Note: the PDK is modified. The flow below ran on ASAP7 with modified .lib files, in which the cells' delays, pin capacitances and power were randomly rescaled. The results are therefore not those of the original ASAP7. The other PDK files (.lef, .gds, wire RC) are unchanged.

===== config.mk =====
export PLATFORM = asap7
export DESIGN_NAME = newspaper_dispatch
export DESIGN_NICKNAME = d
export VERILOG_FILES = /design/src/rtl/newspaper_pkg.sv /design/src/rtl/newspaper_rr_arb.sv /design/src/rtl/newspaper_dispatch.sv
export SDC_FILE = /design/constraint.sdc
export NUM_CORES = 1
export LEC_CHECK = 0
export ABC_AREA = 1
export BC_NLDM_LIB_FILES = /design/modified/asap7sc7p5t_AO_RVT_FF_nldm_211120.lib /design/modified/asap7sc7p5t_INVBUF_RVT_FF_nldm_220122.lib /design/modified/asap7sc7p5t_OA_RVT_FF_nldm_211120.lib /design/modified/asap7sc7p5t_SIMPLE_RVT_FF_nldm_211120.lib /design/modified/asap7sc7p5t_SEQ_RVT_FF_nldm_220123.lib
export BUFFER_PORTS_ARGS = -buffer_cell BUFx4_ASAP7_75t_R
export CORE_MARGIN = 1.5
export CORE_UTILIZATION = 62
export CORNER = BC
export CTS_CLUSTER_DIAMETER = 25
export DETAILED_ROUTE_END_ITERATION = 8
export GPL_ROUTABILITY_DRIVEN = 0
export PLACE_DENSITY = 0.87
export SLEW_MARGIN = 10
export SYNTH_ARGS = -nofsm -noshare
export SYNTH_HDL_FRONTEND = slang
export SYNTH_SLANG_ARGS = --single-unit

===== constraint.sdc =====
# times in ps, capacitances in fF
create_clock -name clk -period 350 [get_ports clk]
set_input_delay 105 -clock clk [delete_from_list [all_inputs] [get_ports clk]]
set_output_delay 105 -clock clk [all_outputs]
set_load 3 [all_outputs]

===== src/rtl/newspaper_pkg.sv =====
// Shared types and constants for the newspaper dispatch controller.
package newspaper_pkg;

   typedef enum logic [1:0] {
      IDLE  = 2'd0,
      WAIT  = 2'd1,
      FAULT = 2'd2
   } state_e;

   localparam logic COIN_5  = 1'b0;
   localparam logic COIN_10 = 1'b1;

   localparam int unsigned UNIT_W = 3;

endpackage


===== src/rtl/newspaper_rr_arb.sv =====
// Round-robin arbiter: picks the first requester after last_i, wrapping around.
module newspaper_rr_arb #(
   parameter int unsigned STATIONS = 2
) (
   input  logic [STATIONS-1:0] req_i,
   input  logic [1:0]          last_i,
   output logic [STATIONS-1:0] grant_o,
   output logic [1:0]          idx_o
);

   // First pass covers stations above last_i, second pass wraps to the rest.
   always_comb begin
      logic found;
      found   = 1'b0;
      grant_o = '0;
      idx_o   = '0;
      for (int unsigned j = 0; j < STATIONS; j++) begin
         if (!found && req_i[j] && (j > 32'(last_i))) begin
            found      = 1'b1;
            grant_o[j] = 1'b1;
            idx_o      = 2'(j);
         end
      end
      for (int unsigned j = 0; j < STATIONS; j++) begin
         if (!found && req_i[j] && (j <= 32'(last_i))) begin
            found      = 1'b1;
            grant_o[j] = 1'b1;
            idx_o      = 2'(j);
         end
      end
   end

endmodule


===== src/rtl/newspaper_dispatch.sv =====
// Multi-station coin controller sharing one newspaper dispenser over req/ack,
// with stock tracking, change/refund payout and dispenser timeout detection.
module newspaper_dispatch
   import newspaper_pkg::*;
#(
   parameter int unsigned STATIONS = 2,
   parameter int unsigned PRICE    = 3,
   parameter int unsigned STOCK_W  = 6,
   parameter int unsigned TIMEOUT  = 15
) (
   input  logic                       clk,
   input  logic                       rstn,
   input  logic [STATIONS-1:0]        coin_valid,
   input  logic [STATIONS-1:0]        coin,
   output logic [STATIONS-1:0]        coin_return,
   output logic [STATIONS-1:0]        newspaper,
   output logic [STATIONS-1:0]        change_valid,
   output logic [UNIT_W*STATIONS-1:0] change_units,
   output logic                       disp_req,
   output logic [1:0]                 disp_id,
   input  logic                       disp_ack,
   input  logic                       stock_load,
   input  logic [STOCK_W-1:0]         stock_value,
   output logic [STOCK_W-1:0]         stock,
   output logic                       sold_out,
   output logic                       fault,
   input  logic                       fault_clr
);

   localparam int unsigned       TW      = $clog2(TIMEOUT + 1);
   localparam logic [UNIT_W-1:0] PRICE_U = UNIT_W'(PRICE);

   state_e                     state_q, state_d;
   logic [STOCK_W-1:0]         stock_q, stock_d;
   logic [1:0]                 last_q, last_d;
   logic [1:0]                 disp_id_q, disp_id_d;
   logic [TW-1:0]              timer_q, timer_d;
   logic [STATIONS-1:0]        newspaper_q, newspaper_d;
   logic [STATIONS-1:0]        change_valid_q, change_valid_d;
   logic [UNIT_W*STATIONS-1:0] change_units_q, change_units_d;

   logic [UNIT_W*STATIONS-1:0] credit_all;
   logic [STATIONS-1:0]        pending;
   logic [STATIONS-1:0]        clr;
   logic [STATIONS-1:0]        arb_grant;
   logic [1:0]                 arb_idx;
   logic                       arb_valid;

   assign sold_out = (stock_q == '0);

   for (genvar i = 0; i < STATIONS; i++) begin : g_st
      logic [UNIT_W-1:0] credit_q, credit_d, add;
      logic              pend_q, pend_d, ret_q, ret_d, accept;

      always_comb begin
         accept   = coin_valid[i] && !pend_q && !sold_out && (state_q != FAULT);
         add      = UNIT_W'(1);
         unique case (coin[i])
            COIN_5:  add = UNIT_W'(1);
            COIN_10: add = UNIT_W'(2);
            default: add = UNIT_W'(1);
         endcase
         credit_d = credit_q;
         pend_d   = pend_q;
         ret_d    = coin_valid[i] && !accept;
         // clr only ever targets a pending station, which cannot accept a coin
         if (clr[i]) begin
            credit_d = '0;
            pend_d   = 1'b0;
         end else if (accept) begin
            credit_d = credit_q + add;
            pend_d   = (credit_d >= PRICE_U);
         end
      end

      always_ff @(posedge clk or negedge rstn) begin
         if (!rstn) begin
            credit_q <= '0;
            pend_q   <= 1'b0;
            ret_q    <= 1'b0;
         end else begin
            credit_q <= credit_d;
            pend_q   <= pend_d;
            ret_q    <= ret_d;
         end
      end

      assign credit_all[UNIT_W*i +: UNIT_W] = credit_q;
      assign pending[i]                     = pend_q;
      assign coin_return[i]                 = ret_q;
   end

   newspaper_rr_arb #(
      .STATIONS (STATIONS)
   ) u_arb (
      .req_i   (pending),
      .last_i  (last_q),
      .grant_o (arb_grant),
      .idx_o   (arb_idx)
   );

   assign arb_valid = |arb_grant;

   always_comb begin
      logic found;
      found          = 1'b0;
      state_d        = state_q;
      stock_d        = stock_q;
      last_d         = last_q;
      disp_id_d      = disp_id_q;
      timer_d        = timer_q;
      clr            = '0;
      newspaper_d    = '0;
      change_valid_d = '0;
      change_units_d = '0;
      unique case (state_q)
         IDLE: begin
            if (stock_load) stock_d = stock_value;
            if (!sold_out && arb_valid) begin
               state_d   = WAIT;
               disp_id_d = arb_idx;
               timer_d   = '0;
            end else if (sold_out) begin
               // Refund the lowest-index pending station, one per cycle.
               for (int unsigned j = 0; j < STATIONS; j++) begin
                  if (!found && pending[j]) begin
                     found             = 1'b1;
                     clr[j]            = 1'b1;
                     change_valid_d[j] = 1'b1;
                     change_units_d[UNIT_W*j +: UNIT_W] = credit_all[UNIT_W*j +: UNIT_W];
                  end
               end
            end
         end
         WAIT: begin
            if (disp_ack) begin
               state_d = IDLE;
               stock_d = stock_q - STOCK_W'(1);
               last_d  = disp_id_q;
               for (int unsigned j = 0; j < STATIONS; j++) begin
                  if (32'(disp_id_q) == j) begin
                     clr[j]         = 1'b1;
                     newspaper_d[j] = 1'b1;
                     if (credit_all[UNIT_W*j +: UNIT_W] > PRICE_U) begin
                        change_valid_d[j] = 1'b1;
                        change_units_d[UNIT_W*j +: UNIT_W] =
                           credit_all[UNIT_W*j +: UNIT_W] - PRICE_U;
                     end
                  end
               end
            end else if (timer_q == TW'(TIMEOUT - 1)) begin
               state_d = FAULT;
            end else begin
               timer_d = timer_q + TW'(1);
            end
         end
         FAULT: begin
            if (fault_clr) state_d = IDLE;
         end
         default: state_d = IDLE;
      endcase
   end

   always_ff @(posedge clk or negedge rstn) begin
      if (!rstn) begin
         state_q        <= IDLE;
         stock_q        <= '0;
         last_q         <= '0;
         disp_id_q      <= '0;
         timer_q        <= '0;
         newspaper_q    <= '0;
         change_valid_q <= '0;
         change_units_q <= '0;
      end else begin
         state_q        <= state_d;
         stock_q        <= stock_d;
         last_q         <= last_d;
         disp_id_q      <= disp_id_d;
         timer_q        <= timer_d;
         newspaper_q    <= newspaper_d;
         change_valid_q <= change_valid_d;
         change_units_q <= change_units_d;
      end
   end

   assign disp_req     = (state_q == WAIT);
   assign disp_id      = disp_req ? disp_id_q : 2'd0;
   assign fault        = (state_q == FAULT);
   assign stock        = stock_q;
   assign newspaper    = newspaper_q;
   assign change_valid = change_valid_q;
   assign change_units = change_units_q;

endmodule


===== asap7_excerpts/config.mk =====
# From asap7/config.mk (excerpt)
# A value set with ?= is a default, which the design's own settings replace.
export DONT_USE_CELLS          = *x1p*_ASAP7* *xp*_ASAP7*
export DONT_USE_CELLS          += SDF* ICG*
export PLACE_DENSITY ?= 0.60
export MIN_ROUTING_LAYER       ?= M2
export MIN_CLK_ROUTING_LAYER   ?= M4
export MAX_ROUTING_LAYER       ?= M7

===== asap7_excerpts/tech.lef =====
# From asap7/lef/asap7_tech_1x_201209.lef (excerpt)
LAYER M2
  TYPE ROUTING ;
  DIRECTION HORIZONTAL ;
  WIDTH 0.018 ;
  PITCH 0.045 0.036 ;
END M2
LAYER M3
  TYPE ROUTING ;
  DIRECTION VERTICAL ;
  PITCH 0.036 ;
  WIDTH 0.018 ;
END M3
LAYER M4
  TYPE ROUTING ;
  DIRECTION HORIZONTAL ;
  PITCH 0.048 ;
  WIDTH 0.024 ;
END M4
LAYER M5
  TYPE ROUTING ;
  DIRECTION VERTICAL ;
  PITCH 0.048 ;
  WIDTH 0.024 ;
END M5
LAYER M6
  TYPE ROUTING ;
  DIRECTION HORIZONTAL ;
  PITCH 0.064 ;
  WIDTH 0.032 ;
END M6
LAYER M7
  TYPE ROUTING ;
  DIRECTION VERTICAL ;
  PITCH 0.064 ;
  WIDTH 0.032 ;
  TYPE ROUTING ;
  DIRECTION VERTICAL ;
END M7
# From asap7/lef/asap7sc7p5t_28_R_1x_220121a.lef (excerpt)
SITE asap7sc7p5t
  CLASS CORE ;
  SIZE 0.054 BY 0.270 ;
END asap7sc7p5t

===== asap7_excerpts/setRC.tcl =====
# From asap7/setRC.tcl (excerpt)
# Resistance in kohm and capacitance in fF, per um of wire. Final timing uses extracted values instead.
set_layer_rc -layer M2 -resistance 4.62311E-02 -capacitance 1.84542E-01
set_layer_rc -layer M3 -resistance 3.63251E-02 -capacitance 1.53955E-01
set_layer_rc -layer M4 -resistance 2.03083E-02 -capacitance 1.89434E-01
set_layer_rc -layer M5 -resistance 1.93005E-02 -capacitance 1.71593E-01
set_layer_rc -layer M6 -resistance 1.18619E-02 -capacitance 1.76146E-01
set_layer_rc -layer M7 -resistance 1.25311E-02 -capacitance 1.47030E-01
set_wire_rc -signal -resistance 3.23151E-02 -capacitance 1.73323E-01
set_wire_rc -clock -resistance 5.13971E-02 -capacitance 1.44549E-01

===== asap7_excerpts/modified/cells.lib =====
/* Modified .lib (not the original ASAP7 values) */
/* Excerpt of the modified library that the flow read. Cells: for some kinds of gate, the type with
   the most instances after synthesis of the first run. It also covers part of the worst setup path
   after synthesis of the first run. Delay tables are given for some arcs of that path, cut to the
   rows and columns near its slews and loads. The other tables are samples, cut to their first index
   points. All files have the units and conditions of the first. Other cells, attributes and tables
   are omitted. */
/* /design/modified/asap7sc7p5t_AO_RVT_FF_nldm_211120.lib (modified) */
library (asap7sc7p5t_AO_RVT_FF_nldm_211120) {
  delay_model : table_lookup;
  capacitive_load_unit (1,ff);
  leakage_power_unit : "1pW";
  time_unit : "1ps";
  voltage_unit : "1V";
  input_threshold_pct_fall : 50;
  input_threshold_pct_rise : 50;
  nom_voltage : 0.77;
  output_threshold_pct_fall : 50;
  output_threshold_pct_rise : 50;
  slew_lower_threshold_pct_fall : 10;
  slew_lower_threshold_pct_rise : 10;
  slew_upper_threshold_pct_fall : 90;
  slew_upper_threshold_pct_rise : 90;
  lu_table_template (delay_template_7x7_x1) {
    variable_1 : input_net_transition;
    variable_2 : total_output_net_capacitance;
  }
  power_lut_template (power_template_7x7_x1) {
    variable_1 : input_transition_time;
    variable_2 : total_output_net_capacitance;
  }
  cell (AOI21x1_ASAP7_75t_R) {
    area : 0.11664;
    leakage_power () {
      value : 194.71;
    }
    pin (Y) {
      direction : output;
      function : "(!A1 * !B) + (!A2 * !B)";
      max_capacitance : 23.04;
      timing () {
        related_pin : "A1";
        timing_sense : negative_unate;
        timing_type : combinational;
        cell_rise (delay_template_7x7_x1) {
          index_1 ("5, 10");
          index_2 ("0.36, 0.72");
          values ( \
            "4.65515, 5.46341", \
            "5.38851, 6.28705" \
          );
        }
      }
      internal_power () {
        related_pin : "B";
        when : "(!A1 * !A2)";
        rise_power (power_template_7x7_x1) {
          index_1 ("5, 10, 20");
          index_2 ("0.36, 0.72, 1.44");
          values ( \
            "0.272832, 0.276849, 0.281024", \
            "0.268241, 0.270469, 0.2744", \
            "0.271806, 0.272604, 0.274034" \
          );
        }
      }
    }
    pin (A1) {
      direction : input;
      capacitance : 1.11581;
      rise_capacitance : 1.10095;
      fall_capacitance : 1.11581;
    }
    pin (A2) {
      direction : input;
      capacitance : 0.980793;
      rise_capacitance : 0.979956;
      fall_capacitance : 0.980793;
    }
    pin (B) {
      direction : input;
      capacitance : 1.11746;
      rise_capacitance : 1.11746;
      fall_capacitance : 1.11522;
    }
  }
}
/* /design/modified/asap7sc7p5t_INVBUF_RVT_FF_nldm_220122.lib (modified) */
library (asap7sc7p5t_INVBUF_RVT_FF_nldm_211120) {
  lu_table_template (delay_template_7x7_x1) {
    variable_1 : input_net_transition;
    variable_2 : total_output_net_capacitance;
  }
  cell (BUFx12f_ASAP7_75t_R) {
    area : 0.26244;
    pin (Y) {
      direction : output;
      function : "A";
      max_capacitance : 368.64;
      timing () {
        related_pin : "A";
        timing_sense : positive_unate;
        timing_type : combinational;
        cell_rise (delay_template_7x7_x1) {
          index_1 ("5, 10, 20");
          index_2 ("11.52, 23.04");
          values ( \
            "8.7225, 10.78", \
            "9.69306, 11.7488", \
            "11.2992, 13.3636" \
          );
        }
      }
    }
    pin (A) {
      direction : input;
      capacitance : 3.59041;
      rise_capacitance : 3.59041;
      fall_capacitance : 3.58374;
    }
  }
  cell (BUFx2_ASAP7_75t_R) {
    area : 0.0729;
    leakage_power () {
      value : 103.505;
    }
    pin (Y) {
      direction : output;
      function : "A";
      max_capacitance : 92.16;
    }
    pin (A) {
      direction : input;
      capacitance : 0.796318;
      rise_capacitance : 0.796318;
      fall_capacitance : 0.795854;
    }
  }
  cell (INVx1_ASAP7_75t_R) {
    area : 0.04374;
    leakage_power () {
      value : 39.1394;
    }
    pin (Y) {
      direction : output;
      function : "!A";
      max_capacitance : 46.08;
      timing () {
        related_pin : "A";
        timing_sense : negative_unate;
        timing_type : combinational;
        cell_rise (delay_template_7x7_x1) {
          index_1 ("5, 10");
          index_2 ("0.72, 1.44");
          values ( \
            "3.29476, 4.54755", \
            "4.23236, 5.61434" \
          );
        }
      }
    }
    pin (A) {
      direction : input;
      capacitance : 0.929854;
      rise_capacitance : 0.929802;
      fall_capacitance : 0.929854;
    }
  }
}
/* /design/modified/asap7sc7p5t_OA_RVT_FF_nldm_211120.lib (modified) */
library (asap7sc7p5t_OA_RVT_FF_nldm_211120) {
  lu_table_template (delay_template_7x7_x1) {
    variable_1 : input_net_transition;
    variable_2 : total_output_net_capacitance;
  }
  cell (OAI21x1_ASAP7_75t_R) {
    area : 0.11664;
    leakage_power () {
      value : 154.761;
    }
    pin (Y) {
      direction : output;
      function : "(!A1 * !A2) + (!B)";
      max_capacitance : 46.08;
      timing () {
        related_pin : "A1";
        timing_sense : negative_unate;
        timing_type : combinational;
        cell_rise (delay_template_7x7_x1) {
          index_1 ("5, 10, 20");
          index_2 ("0.72, 1.44");
          values ( \
            "5.9468, 7.44123", \
            "7.12103, 8.59201", \
            "9.08068, 10.9001" \
          );
        }
      }
    }
    pin (A1) {
      direction : input;
      capacitance : 1.69772;
      rise_capacitance : 1.69772;
      fall_capacitance : 1.67814;
    }
    pin (A2) {
      direction : input;
      capacitance : 1.47812;
      rise_capacitance : 1.47633;
      fall_capacitance : 1.47812;
    }
    pin (B) {
      direction : input;
      capacitance : 1.88908;
      rise_capacitance : 1.88823;
      fall_capacitance : 1.88908;
    }
  }
}
/* /design/modified/asap7sc7p5t_SIMPLE_RVT_FF_nldm_211120.lib (modified) */
library (asap7sc7p5t_SIMPLE_RVT_FF_nldm_250407) {
  lu_table_template (delay_template_7x7) {
    variable_1 : input_net_transition;
    variable_2 : total_output_net_capacitance;
  }
  power_lut_template (power_template_7x7) {
    variable_1 : input_transition_time;
    variable_2 : total_output_net_capacitance;
  }
  cell (AND2x2_ASAP7_75t_R) {
    area : 0.08748;
    cell_leakage_power : 185.521;
    leakage_power () {
      value : 185.521;
    }
    pin (Y) {
      direction : output;
      function : "(A * B)";
      max_capacitance : 92.16;
    }
    pin (A) {
      direction : input;
      capacitance : 0.644701;
      rise_capacitance : 0.644701;
      fall_capacitance : 0.631829;
    }
    pin (B) {
      direction : input;
      capacitance : 0.657793;
      rise_capacitance : 0.656798;
      fall_capacitance : 0.657793;
    }
  }
  cell (AND2x4_ASAP7_75t_R) {
    area : 0.1458;
    pin (Y) {
      direction : output;
      function : "(A * B)";
      max_capacitance : 184.32;
      timing () {
        related_pin : "A";
        timing_sense : positive_unate;
        timing_type : combinational;
        cell_rise (delay_template_7x7) {
          index_1 ("10, 20, 40, 80");
          index_2 ("2.88, 5.76");
          values ( \
            "8.62627, 10.0507", \
            "9.59618, 11.029", \
            "10.98, 12.4406", \
            "12.8302, 14.3312" \
          );
        }
      }
    }
    pin (A) {
      direction : input;
      capacitance : 1.28625;
      rise_capacitance : 1.28625;
      fall_capacitance : 1.26048;
    }
    pin (B) {
      direction : input;
      capacitance : 1.23952;
      rise_capacitance : 1.23732;
      fall_capacitance : 1.23952;
    }
  }
  cell (AND3x2_ASAP7_75t_R) {
    area : 0.10206;
    pin (Y) {
      direction : output;
      function : "(A * B * C)";
      max_capacitance : 92.16;
      timing () {
        related_pin : "C";
        timing_sense : positive_unate;
        timing_type : combinational;
        cell_rise (delay_template_7x7) {
          index_1 ("5, 10");
          index_2 ("2.88, 5.76");
          values ( \
            "13.5609, 16.3306", \
            "13.9558, 16.727" \
          );
        }
      }
    }
    pin (A) {
      direction : input;
      capacitance : 0.745704;
      rise_capacitance : 0.744722;
      fall_capacitance : 0.745704;
    }
    pin (B) {
      direction : input;
      capacitance : 0.698062;
      rise_capacitance : 0.698062;
      fall_capacitance : 0.685539;
    }
    pin (C) {
      direction : input;
      capacitance : 0.735891;
      rise_capacitance : 0.735891;
      fall_capacitance : 0.722391;
    }
  }
  cell (NAND2x1_ASAP7_75t_R) {
    area : 0.08748;
    cell_leakage_power : 101.502;
    leakage_power () {
      value : 101.502;
    }
    pin (Y) {
      direction : output;
      function : "(!A) + (!B)";
      max_capacitance : 46.08;
      timing () {
        related_pin : "A";
        timing_sense : negative_unate;
        timing_type : combinational;
        cell_rise (delay_template_7x7) {
          index_1 ("5, 10, 20");
          index_2 ("0.72, 1.44");
          values ( \
            "6.1264, 7.70819", \
            "7.42124, 9.01248", \
            "9.7125, 11.6058" \
          );
        }
      }
      internal_power () {
        related_pin : "B";
        rise_power (power_template_7x7) {
          index_1 ("5, 10, 20");
          index_2 ("0.72, 1.44, 2.88");
          values ( \
            "0.362589, 0.396427, 0.427388", \
            "0.330702, 0.36006, 0.394208", \
            "0.31943, 0.336993, 0.360555" \
          );
        }
      }
    }
    pin (A) {
      direction : input;
      capacitance : 1.39188;
      rise_capacitance : 1.39188;
      fall_capacitance : 1.34845;
    }
    pin (B) {
      direction : input;
      capacitance : 1.39391;
      rise_capacitance : 1.39183;
      fall_capacitance : 1.39391;
    }
  }
  cell (NOR2x1_ASAP7_75t_R) {
    area : 0.08748;
    cell_leakage_power : 108.719;
    leakage_power () {
      value : 108.719;
    }
    pin (Y) {
      direction : output;
      function : "(!A * !B)";
      max_capacitance : 46.08;
      timing () {
        related_pin : "A";
        timing_sense : negative_unate;
        timing_type : combinational;
        cell_rise (delay_template_7x7) {
          index_1 ("5, 10, 20");
          index_2 ("0.72, 1.44");
          values ( \
            "6.52121, 8.33682", \
            "7.69256, 9.56612", \
            "9.20163, 11.4354" \
          );
        }
      }
    }
    pin (A) {
      direction : input;
      capacitance : 1.14391;
      rise_capacitance : 1.10539;
      fall_capacitance : 1.14391;
    }
    pin (B) {
      direction : input;
      capacitance : 1.1594;
      rise_capacitance : 1.1594;
      fall_capacitance : 1.15734;
    }
  }
  cell (OR2x2_ASAP7_75t_R) {
    area : 0.08748;
    cell_leakage_power : 171.946;
    leakage_power () {
      value : 171.946;
    }
    pin (Y) {
      direction : output;
      function : "(A) + (B)";
      max_capacitance : 92.16;
      timing () {
        related_pin : "A";
        timing_sense : positive_unate;
        timing_type : combinational;
        cell_rise (delay_template_7x7) {
          index_1 ("5, 10");
          index_2 ("1.44, 2.88");
          values ( \
            "8.42738, 9.81701", \
            "9.3482, 10.7342" \
          );
        }
      }
    }
    pin (A) {
      direction : input;
      capacitance : 0.556895;
      rise_capacitance : 0.544666;
      fall_capacitance : 0.556895;
    }
    pin (B) {
      direction : input;
      capacitance : 0.554881;
      rise_capacitance : 0.554881;
      fall_capacitance : 0.554327;
    }
  }
  cell (TIEHIx1_ASAP7_75t_R) {
    area : 0.04374;
    cell_leakage_power : 1.16754;
    leakage_power () {
      value : 1.16754;
    }
    pin (H) {
      direction : output;
      function : "1";
    }
  }
  cell (XOR2x2_ASAP7_75t_R) {
    area : 0.16038;
    cell_leakage_power : 209.768;
    leakage_power () {
      value : 209.768;
    }
    pin (Y) {
      direction : output;
      function : "(A * !B) + (!A * B)";
      max_capacitance : 92.16;
      timing () {
        related_pin : "A";
        timing_sense : non_unate;
        timing_type : combinational;
        cell_rise (delay_template_7x7) {
          index_1 ("5, 10");
          index_2 ("1.44, 2.88");
          values ( \
            "19.4808, 21.6611", \
            "20.7183, 22.902" \
          );
        }
      }
    }
    pin (A) {
      direction : input;
      capacitance : 1.29457;
      rise_capacitance : 1.19433;
      fall_capacitance : 1.29457;
    }
    pin (B) {
      direction : input;
      capacitance : 1.40626;
      rise_capacitance : 1.40626;
      fall_capacitance : 1.39776;
    }
  }
}
/* /design/modified/asap7sc7p5t_SEQ_RVT_FF_nldm_220123.lib (modified) */
library (asap7sc7p5t_SEQ_RVT_FF_nldm_220123) {
  lu_table_template (delay_template_7x7) {
    variable_1 : input_net_transition;
    variable_2 : total_output_net_capacitance;
  }
  power_lut_template (passive_power_template_7x1) {
    variable_1 : input_transition_time;
  }
  cell (DFFASRHQNx1_ASAP7_75t_R) {
    area : 0.37908;
    leakage_power () {
      value : 322.234;
    }
    pin (QN) {
      direction : output;
      function : "IQN";
      max_capacitance : 46.08;
      timing () {
        related_pin : "CLK";
        timing_sense : non_unate;
        timing_type : rising_edge;
        cell_rise (delay_template_7x7) {
          index_1 ("5, 10");
          index_2 ("1.44, 2.88, 5.76");
          values ( \
            "34.4044, 39.3596, 47.5859", \
            "35.7008, 40.6584, 48.883" \
          );
        }
      }
    }
    pin (CLK) {
      direction : input;
      capacitance : 0.583656;
      rise_capacitance : 0.583656;
      fall_capacitance : 0.583431;
      internal_power () {
        when : "(!D * !RESETN * !SETN * !QN)";
        rise_power (passive_power_template_7x1) {
          index_1 ("5, 10, 20");
          values ( \
            "0.29436, 0.290101, 0.285975" \
          );
        }
      }
    }
    pin (D) {
      direction : input;
      capacitance : 0.723178;
      rise_capacitance : 0.723178;
      fall_capacitance : 0.719793;
    }
    pin (RESETN) {
      direction : input;
      capacitance : 0.931374;
      rise_capacitance : 0.931374;
      fall_capacitance : 0.928351;
    }
    pin (SETN) {
      direction : input;
      capacitance : 1.35077;
      rise_capacitance : 1.34805;
      fall_capacitance : 1.35077;
    }
    ff (IQN,IQNN) {
      clear : "!SETN";
      clocked_on : "CLK";
      next_state : "!D";
      preset : "!RESETN";
    }
  }
}

# results with the modified .lib
# Cells and area after synthesis of the first run, for the excerpt's cell types
# synth_cell_usage
lib_cell	count	total_area_um2
INVx1	47	2.056
DFFASRHQNx1	34	12.889
NAND2x1	25	2.187
AOI21x1	20	2.333
AND2x2	15	1.312
OAI21x1	11	1.283
OR2x2	7	0.612
AND2x4	5	0.729
NOR2x1	5	0.437
BUFx2	5	0.364
XOR2x2	4	0.642
AND3x2	2	0.204
BUFx12f	1	0.262
TIEHIx1	1	0.044
other types (16)	57	5.774
all cells	239	31.128

# Slew, load and delay along the worst setup path after synthesis of the first run
# No wires, ideal clock.
# synth_launch
kind	register -> output
launch_clk_at_ps	0.0
# synth_arcs
lib_cell	pins	edges	input_slew_ps	fanout	output_load_fF	cell_delay_ps	out_arrival_ps
DFFASRHQNx1	CLK -> QN	rise -> rise	0.0	4	4.43	42.5	42.5
AND2x4	A -> Y	rise -> rise	30.8	2	1.84	9.8	52.3
AND3x2	C -> Y	rise -> rise	4.1	1	3.59	14.2	66.5
BUFx12f	A -> Y	rise -> rise	9.6	7	12.25	9.7	76.2
# synth_capture
t_arrival_ps	76.2
required_time_ps	245.0
slack_ps	168.8

# results with the modified .lib
==> results.json, run 1 <==
{
  "status": "completed",
  "die-area_um2": 102,
  "overflow": 0,
  "layout-drive-gt1-share_pct": 29.4,
  "hold_start": "disp_id_q[0]",
  "routedWlPerCell_um": 1.48,
  "hold_end": "newspaper[0]",
  "track_usage_pct": 6.96,
  "cts_root_buf": "BUFx2",
  "crit_arrival_ps": 125,
  "ys_seq_area_share_pct": 41.4,
  "fp.dieW_um": 10.1,
  "m3_usage_pct": 15.4,
  "ys_ff_latch": 34,
  "synth_cell_types": 30,
  "most-common-layout-cells": "47 x INVx1, 36 x BUFx4, 34 x DFFASRHQNx1, 34 x TIEHIx1, 25 x NAND2x1",
  "rsz0062_at_grt": "false",
  "yosys-top-cells-area": "DFFASRHQNx1 41%, AOI21x1 7.5%, NAND2x1 7.0%",
  "min_path_cells": 1,
  "dp_hpwl_um": 433,
  "r2r_cells": 7,
  "firstDrtPassIters": 2,
  "slew_viol_final": 0,
  "cts.sinks": 34,
  "tightest_slew_ps": 74.6,
  "htreeDepth": 2,
  "holdWs_ps": 35.7,
  "r2r-start": "state_q[1]",
  "yosys.area.top_type": "DFFASRHQNx1",
  "clock_latency_ps": 26,
  "port-buffer-count": 36,
  "crit_fanout": 14,
  "seqPwrFrac_pct": 27.5,
  "max_clock_freq_mhz": 4340,
  "switching_share_pct": 49.9,
  "vias": 2123,
  "layout_commonest_cell": "INVx1",
  "cts_buffers": 5,
  "regToRegSetupSlack_ps": 197,
  "ir_drop_mv": 5.32,
  "cp_slowest_cell": "DFFASRHQNx1",
  "area_delta_synth_final_pct": 21.0,
  "drc": 0,
  "synth_top_area_share_pct": 41.4,
  "detail_route.vias_per_cell": 5.91,
  "fp-row-count": 25,
  "cts_resized": 0,
  "grt_max_degree": 35,
  "multi_input_comb_area_um2": 15.0,
  "slew_headroom_pct": 76.7,
  "final_cells": 359,
  "p_sw_mw": 0.446,
  "core_area_um2": 47.4,
  "drv_cap": 0,
  "clock-skew-final_ps": 2.55,
  "fin_crit_sh_pct": 65.8,
  "first_global_vias": 2131,
  "postCtsHoldBufs": 0,
  "syn_area_per_cell_um2": 0.130,
  "clockPowerShare_pct": 10.0,
  "power.density_nw_per_um2": 23700,
  "finalHoldViolations": 0,
  "leakagePower_nw": 32.8,
  "busiest_layer": "M3",
  "slowest_delay_ps": 65,
  "crit_path_end_kind": "primary output",
  "syn_area_um2": 31.1,
  "start_kind": "flop",
  "nNetsFinal": 323,
  "cts_tree": "done",
  "fillers": 264,
  "ant_nets": 0,
  "grt_pass1_wl_um": 912,
  "netlist_instances": 239,
  "path_clk_slew_ps": 17,
  "pin_count": 38,
  "ys_warn_count": 1,
  "r2r-end": "g_st[0].credit_q[0]",
  "place_inst": 351,
  "antenna_cells": 0,
  "tns_ps": 0,
  "period_needed_ps": 230,
  "start_util_pct": 65.7,
  "drt_wl_total_um": 531,
  "path_cells": "AND2x4, BUFx4",
  "cts_setup_buffers": 0,
  "crit_required_ps": 245,
  "critical_path_class": "flop to primary output",
  "setup_violations": 0,
  "ctsLongestPathBuffers": 2,
  "internal-power_mw": 0.448,
  "grt_use_m2_pct": 13.5,
  "use_m4_pct": 2.10,
  "hp-class": "flop to flop",
  "ff_latch_area_um2": 12.9,
  "combPwrFrac_pct": 62.5,
  "final_core_util_pct": 79.5,
  "die_h_um": 10.1,
  "drtIter0Drc": 34
}
## flip-flops by register name (all words and copies together), names as in the netlist
register	count
change_units	6
change_valid	2
disp_id_q	1
g_st.credit_q	6
g_st.pend_q	2
g_st.ret_q	2
last_q	1
newspaper	2
state_q	2
stock	6
timer_q	4
## stage by stage
stage / setup WS (ps) / area (um2) / power (mW)
after floorplan: 169 / 32.6 / 0.729
after global routing: 116 / 37.7 / 0.926
final: 120 / 37.7 / 0.894
after CTS: 121 / 37.7 / 0.896
after global placement: 151 / 37.0 / 0.803
after detailed placement: 151 / 37.0 / 0.809
## metal layers
layer | vias to the layer above | wire [um]
M1 | 844 | -
M2 | 1140 | 175
M3 | 109 | 291
M4 | 28 | 40
M5 | 2 | 23
M6 | 0 | 0
M7 | - | 0
## worst max-delay path, delay by kind of cell, from the launching register on
kind | cells | cell delay (ps)
buf+inv | 1 | 13
simple gates | 1 | 17
flops | 1 | 65
## how the worst max path moves through the flow
stage	from	to	slack, ps	depth (start not counted)
4_1_cts	state_q[1]	fault	121	3
3_3_place_gp	state_q[1]	fault	151	3
3_5_place_dp	state_q[1]	fault	151	3
6_report	state_q[1]	disp_req	120	2
2_1_floorplan	stock[4]	sold_out	169	3
5_1_grt	state_q[1]	fault	116	3
## synth_stat cells
cell	n
INVx1	47
DFFASRHQNx1	34
NAND2x1	25
AOI21x1	20
AND2x2	15
AO21x1	15
AND3x1	12
OAI21x1	11
OR2x2	7
AND2x4	5
BUFx2	5
NOR2x1	5
AOI211x1	4
OR3x1	4
XOR2x2	4
AND4x1	3
INVx2	3
NOR2x2	3
AND3x2	2
INVx3	2
OA21x2	2
OR4x1	2
XNOR2x2	2
AND3x4	1
AOI22x1	1
BUFx12f	1
BUFx3	1
INVx4	1
TIEHIx1	1
TIELOx1	1
## logic make-up (layout without fill, tap and decap cells)
kind of cell,after synthesis,count (layout),synth area share (%)
DFF,34,34,41.4
other,2,35,0.281
AOI/OAI and AO/OA,53,53,19.2
xor gates and xnor gates,6,6,3.09
and+or+nand+nor,84,84,25.8
buffers and inverters,60,97,10.2
## cell type report
class                      count  share of cell area (%)
timing repair buffer          36                    9.76
tie                           35                    4.07
inverter                      53                    6.54
clock buffer                   7                    1.63
multi-input combinational    143                    39.8
tap                           50                    3.87
sequential                    34                    34.2
clock inverter                 1                   0.155
## power groups by stage
stage | combinational, mW | clock (mW) | sequential (mW)
floorplan | 0.504 | 0 | 0.226
global placement | 0.556 | 0 | 0.247
detailed placement | 0.560 | 0 | 0.249
CTS | 0.561 | 0.0894 | 0.246
global route | 0.583 | 0.0939 | 0.249
finish | 0.559 | 0.0896 | 0.246
Power figures use the tool's default switching activity.
==> run 2, diff against run 1 <==
--- a/config.mk
+++ b/config.mk
@@ -9,12 +9,12 @@
 export BC_NLDM_LIB_FILES = /design/modified/asap7sc7p5t_AO_RVT_FF_nldm_211120.lib /design/modified/asap7sc7p5t_INVBUF_RVT_FF_nldm_220122.lib /design/modified/asap7sc7p5t_OA_RVT_FF_nldm_211120.lib /design/modified/asap7sc7p5t_SIMPLE_RVT_FF_nldm_211120.lib /design/modified/asap7sc7p5t_SEQ_RVT_FF_nldm_220123.lib
 export BUFFER_PORTS_ARGS = -buffer_cell BUFx4_ASAP7_75t_R
 export CORE_MARGIN = 1.5
-export CORE_UTILIZATION = 62
+export CORE_UTILIZATION = 52
 export CORNER = BC
 export CTS_CLUSTER_DIAMETER = 25
 export DETAILED_ROUTE_END_ITERATION = 8
 export GPL_ROUTABILITY_DRIVEN = 0
-export PLACE_DENSITY = 0.87
+export PLACE_DENSITY = 0.78
 export SLEW_MARGIN = 10
 export SYNTH_ARGS = -nofsm -noshare
 export SYNTH_HDL_FRONTEND = slang
==> constraint.sdc (replaced) <==
# times in ps, capacitances in fF
create_clock -name clk -period 200 [get_ports clk]
set_input_delay 60 -clock clk [delete_from_list [all_inputs] [get_ports clk]]
set_output_delay 60 -clock clk [all_outputs]
set_load 3 [all_outputs]
# results with the modified .lib
==> run 2 against run 1 <==
  * Via count is 1.1% higher
  * Non-clock buffer count is 1 higher
  * Register-to-register slack worse by 140 ps
  * Combinational power is 78% higher
  * Power is 75% higher
  * Worst hold slack worse by 1.5 ps
  * Largest power group unchanged
==> results.json, run 2 (same netlist as run 1, synthesis figures left out) <==
{
  "cts.sinks": 34,
  "max_clock_freq_mhz": 5620,
  "tightest_slew_ps": 58.4,
  "fillers": 333,
  "fp-row-count": 28,
  "port-buffer-count": 36,
  "internal-power_mw": 0.788,
  "p_sw_mw": 0.781,
  "cp.depth": 3,
  "clock_latency_ps": 26,
  "overflow": 0,
  "drtIter0Drc": 113,
  "wl_m3_um": 273,
  "slew_viol_final": 0,
  "fp.dieW_um": 10.7,
  "cts_root_buf": "BUFx2",
  "detail_route.vias_per_cell": 5.86,
  "first_global_vias": 1978,
  "path_clk_slew_ps": 17,
  "core_area_um2": 58.4,
  "drv_cap": 0,
  "fin_crit_sh_pct": 88.9,
  "grt_max_degree": 35,
  "crit_fanout": 7,
  "area_delta_synth_final_pct": 21.8,
  "die-area_um2": 115,
  "clockPowerShare_pct": 10.1,
  "path_cells": "AND2x4, AND3x2, BUFx4",
  "leakagePower_nw": 33.0,
  "period_needed_ps": 178,
  "switching_share_pct": 49.8,
  "cp_slowest_cell": "DFFASRHQNx1",
  "rsz0062_at_grt": "false",
  "track_usage_pct": 5.96,
  "crit_required_ps": 140,
  "clock-skew-final_ps": 2.49,
  "m4RoutedLength_um": 36,
  "cts_buffers": 5,
  "postCtsHoldBufs": 0,
  "routedWlPerCell_um": 1.45,
  "wl_m2_um": 199,
  "dr.max_layer_used": "M5",
  "most-common-layout-cells": "47 x INVx1, 36 x BUFx4, 34 x DFFASRHQNx1, 34 x TIEHIx1, 25 x NAND2x1",
  "tns_ps": 0,
  "nNetsFinal": 324,
  "firstDrtPassIters": 3,
  "holdWs_ps": 34.2,
  "combPwrFrac_pct": 63.4,
  "cts_tree": "done",
  "start_util_pct": 53.3,
  "cts_setup_buffers": 0,
  "crit_path_end_kind": "primary output",
  "die_h_um": 10.7,
  "cp_top_family": "flip-flops",
  "finalHoldViolations": 0,
  "drc": 0,
  "status": "completed",
  "ir_drop_mv": 9.05,
  "setup_violations": 0,
  "dp_hpwl_um": 416,
  "hp-class": "flop to flop",
  "ctsLongestPathBuffers": 2,
  "total_power_mw": 1.57,
  "cts_resized": 0,
  "layout_commonest_cell": "INVx1",
  "antenna_cells": 0,
  "r2r_cells": 8,
  "slew_headroom_pct": 81.8,
  "critical_path_class": "flop to primary output",
  "seqPwrFrac_pct": 26.6,
  "drt_wl_total_um": 529,
  "critical_path_buf_inv_count": 1,
  "vias": 2146,
  "pin_count": 38,
  "slowest_delay_ps": 47,
  "htreeDepth": 2,
  "ant_nets": 0,
  "layout-drive-gt1-share_pct": 29.7,
  "regToRegSetupSlack_ps": 60,
  "start_kind": "flop",
  "crit_arrival_ps": 118,
  "min_path_cells": 1,
  "grt_pass1_wl_um": 890,
  "power.density_nw_per_um2": 41400
}
run 2: worst reg2reg max path, delay by kind of cell (launching register included):
kind,cells,stage delay [ps]
and+or+nand+nor,5,59
buffers and inverters,3,31
DFF,1,40
run 2: power by group through the flow:
stage,Combinational [mW],Clock [mW],Sequential (mW)
6_report,0.994,0.158,0.417
5_1_grt,1.04,0.165,0.423
4_1_cts,0.999,0.159,0.416
3_5_place_dp,0.997,0,0.421
3_3_place_gp,0.991,0,0.420
2_1_floorplan,0.881,0,0.395
run 2: final timing paths:
| check | start | endpoint |
|---|---|---|
| max | stock[4] | sold_out |
| min | state_q[1] | change_units[5] |
| max reg2reg | state_q[1] | g_st[0].credit_q[0] |
| min reg2reg | state_q[1] | change_units[5] |
| max in group asynchronous | rstn | g_st[1].pend_q |
| min in group asynchronous | rstn | timer_q[2] |
run 2: final cells by class:
| class | count | area, um2 | area share [%] |
|---|---|---|---|
| clock buffers | 7 | 0.612 | 1.61 |
| clock inverters | 1 | 0.0583 | 0.154 |
| inverters | 53 | 2.46 | 6.50 |
| multi-input cells | 143 | 15.0 | 39.5 |
| flip-flops and latches | 34 | 12.9 | 34.0 |
| well taps | 56 | 1.63 | 4.31 |
| tie cells | 35 | 1.53 | 4.04 |
| repair buffers | 37 | 3.76 | 9.92 |
run 2: layer usage:
metal	global-route usage (%)	vias up
M1	-	846
M2	12.5	1179
M3	12.3	91
M4	2.25	30
M5	2.07	0
M6	0	0
M7	0	-
run 2: per-stage QoR:
stage | instances | area [um2] | setup WS, ps | util (%)
6_report | 366 | 37.9 | 22.1 | 65.0
5_1_grt | 366 | 37.9 | 18.7 | 65.0
4_1_cts | 366 | 37.9 | 20.6 | 65.0
3_5_place_dp | 358 | 37.3 | 50.1 | 63.8
3_3_place_gp | 358 | 37.3 | 51.4 | 63.8
2_1_floorplan | 272 | 32.6 | 63.8 | -
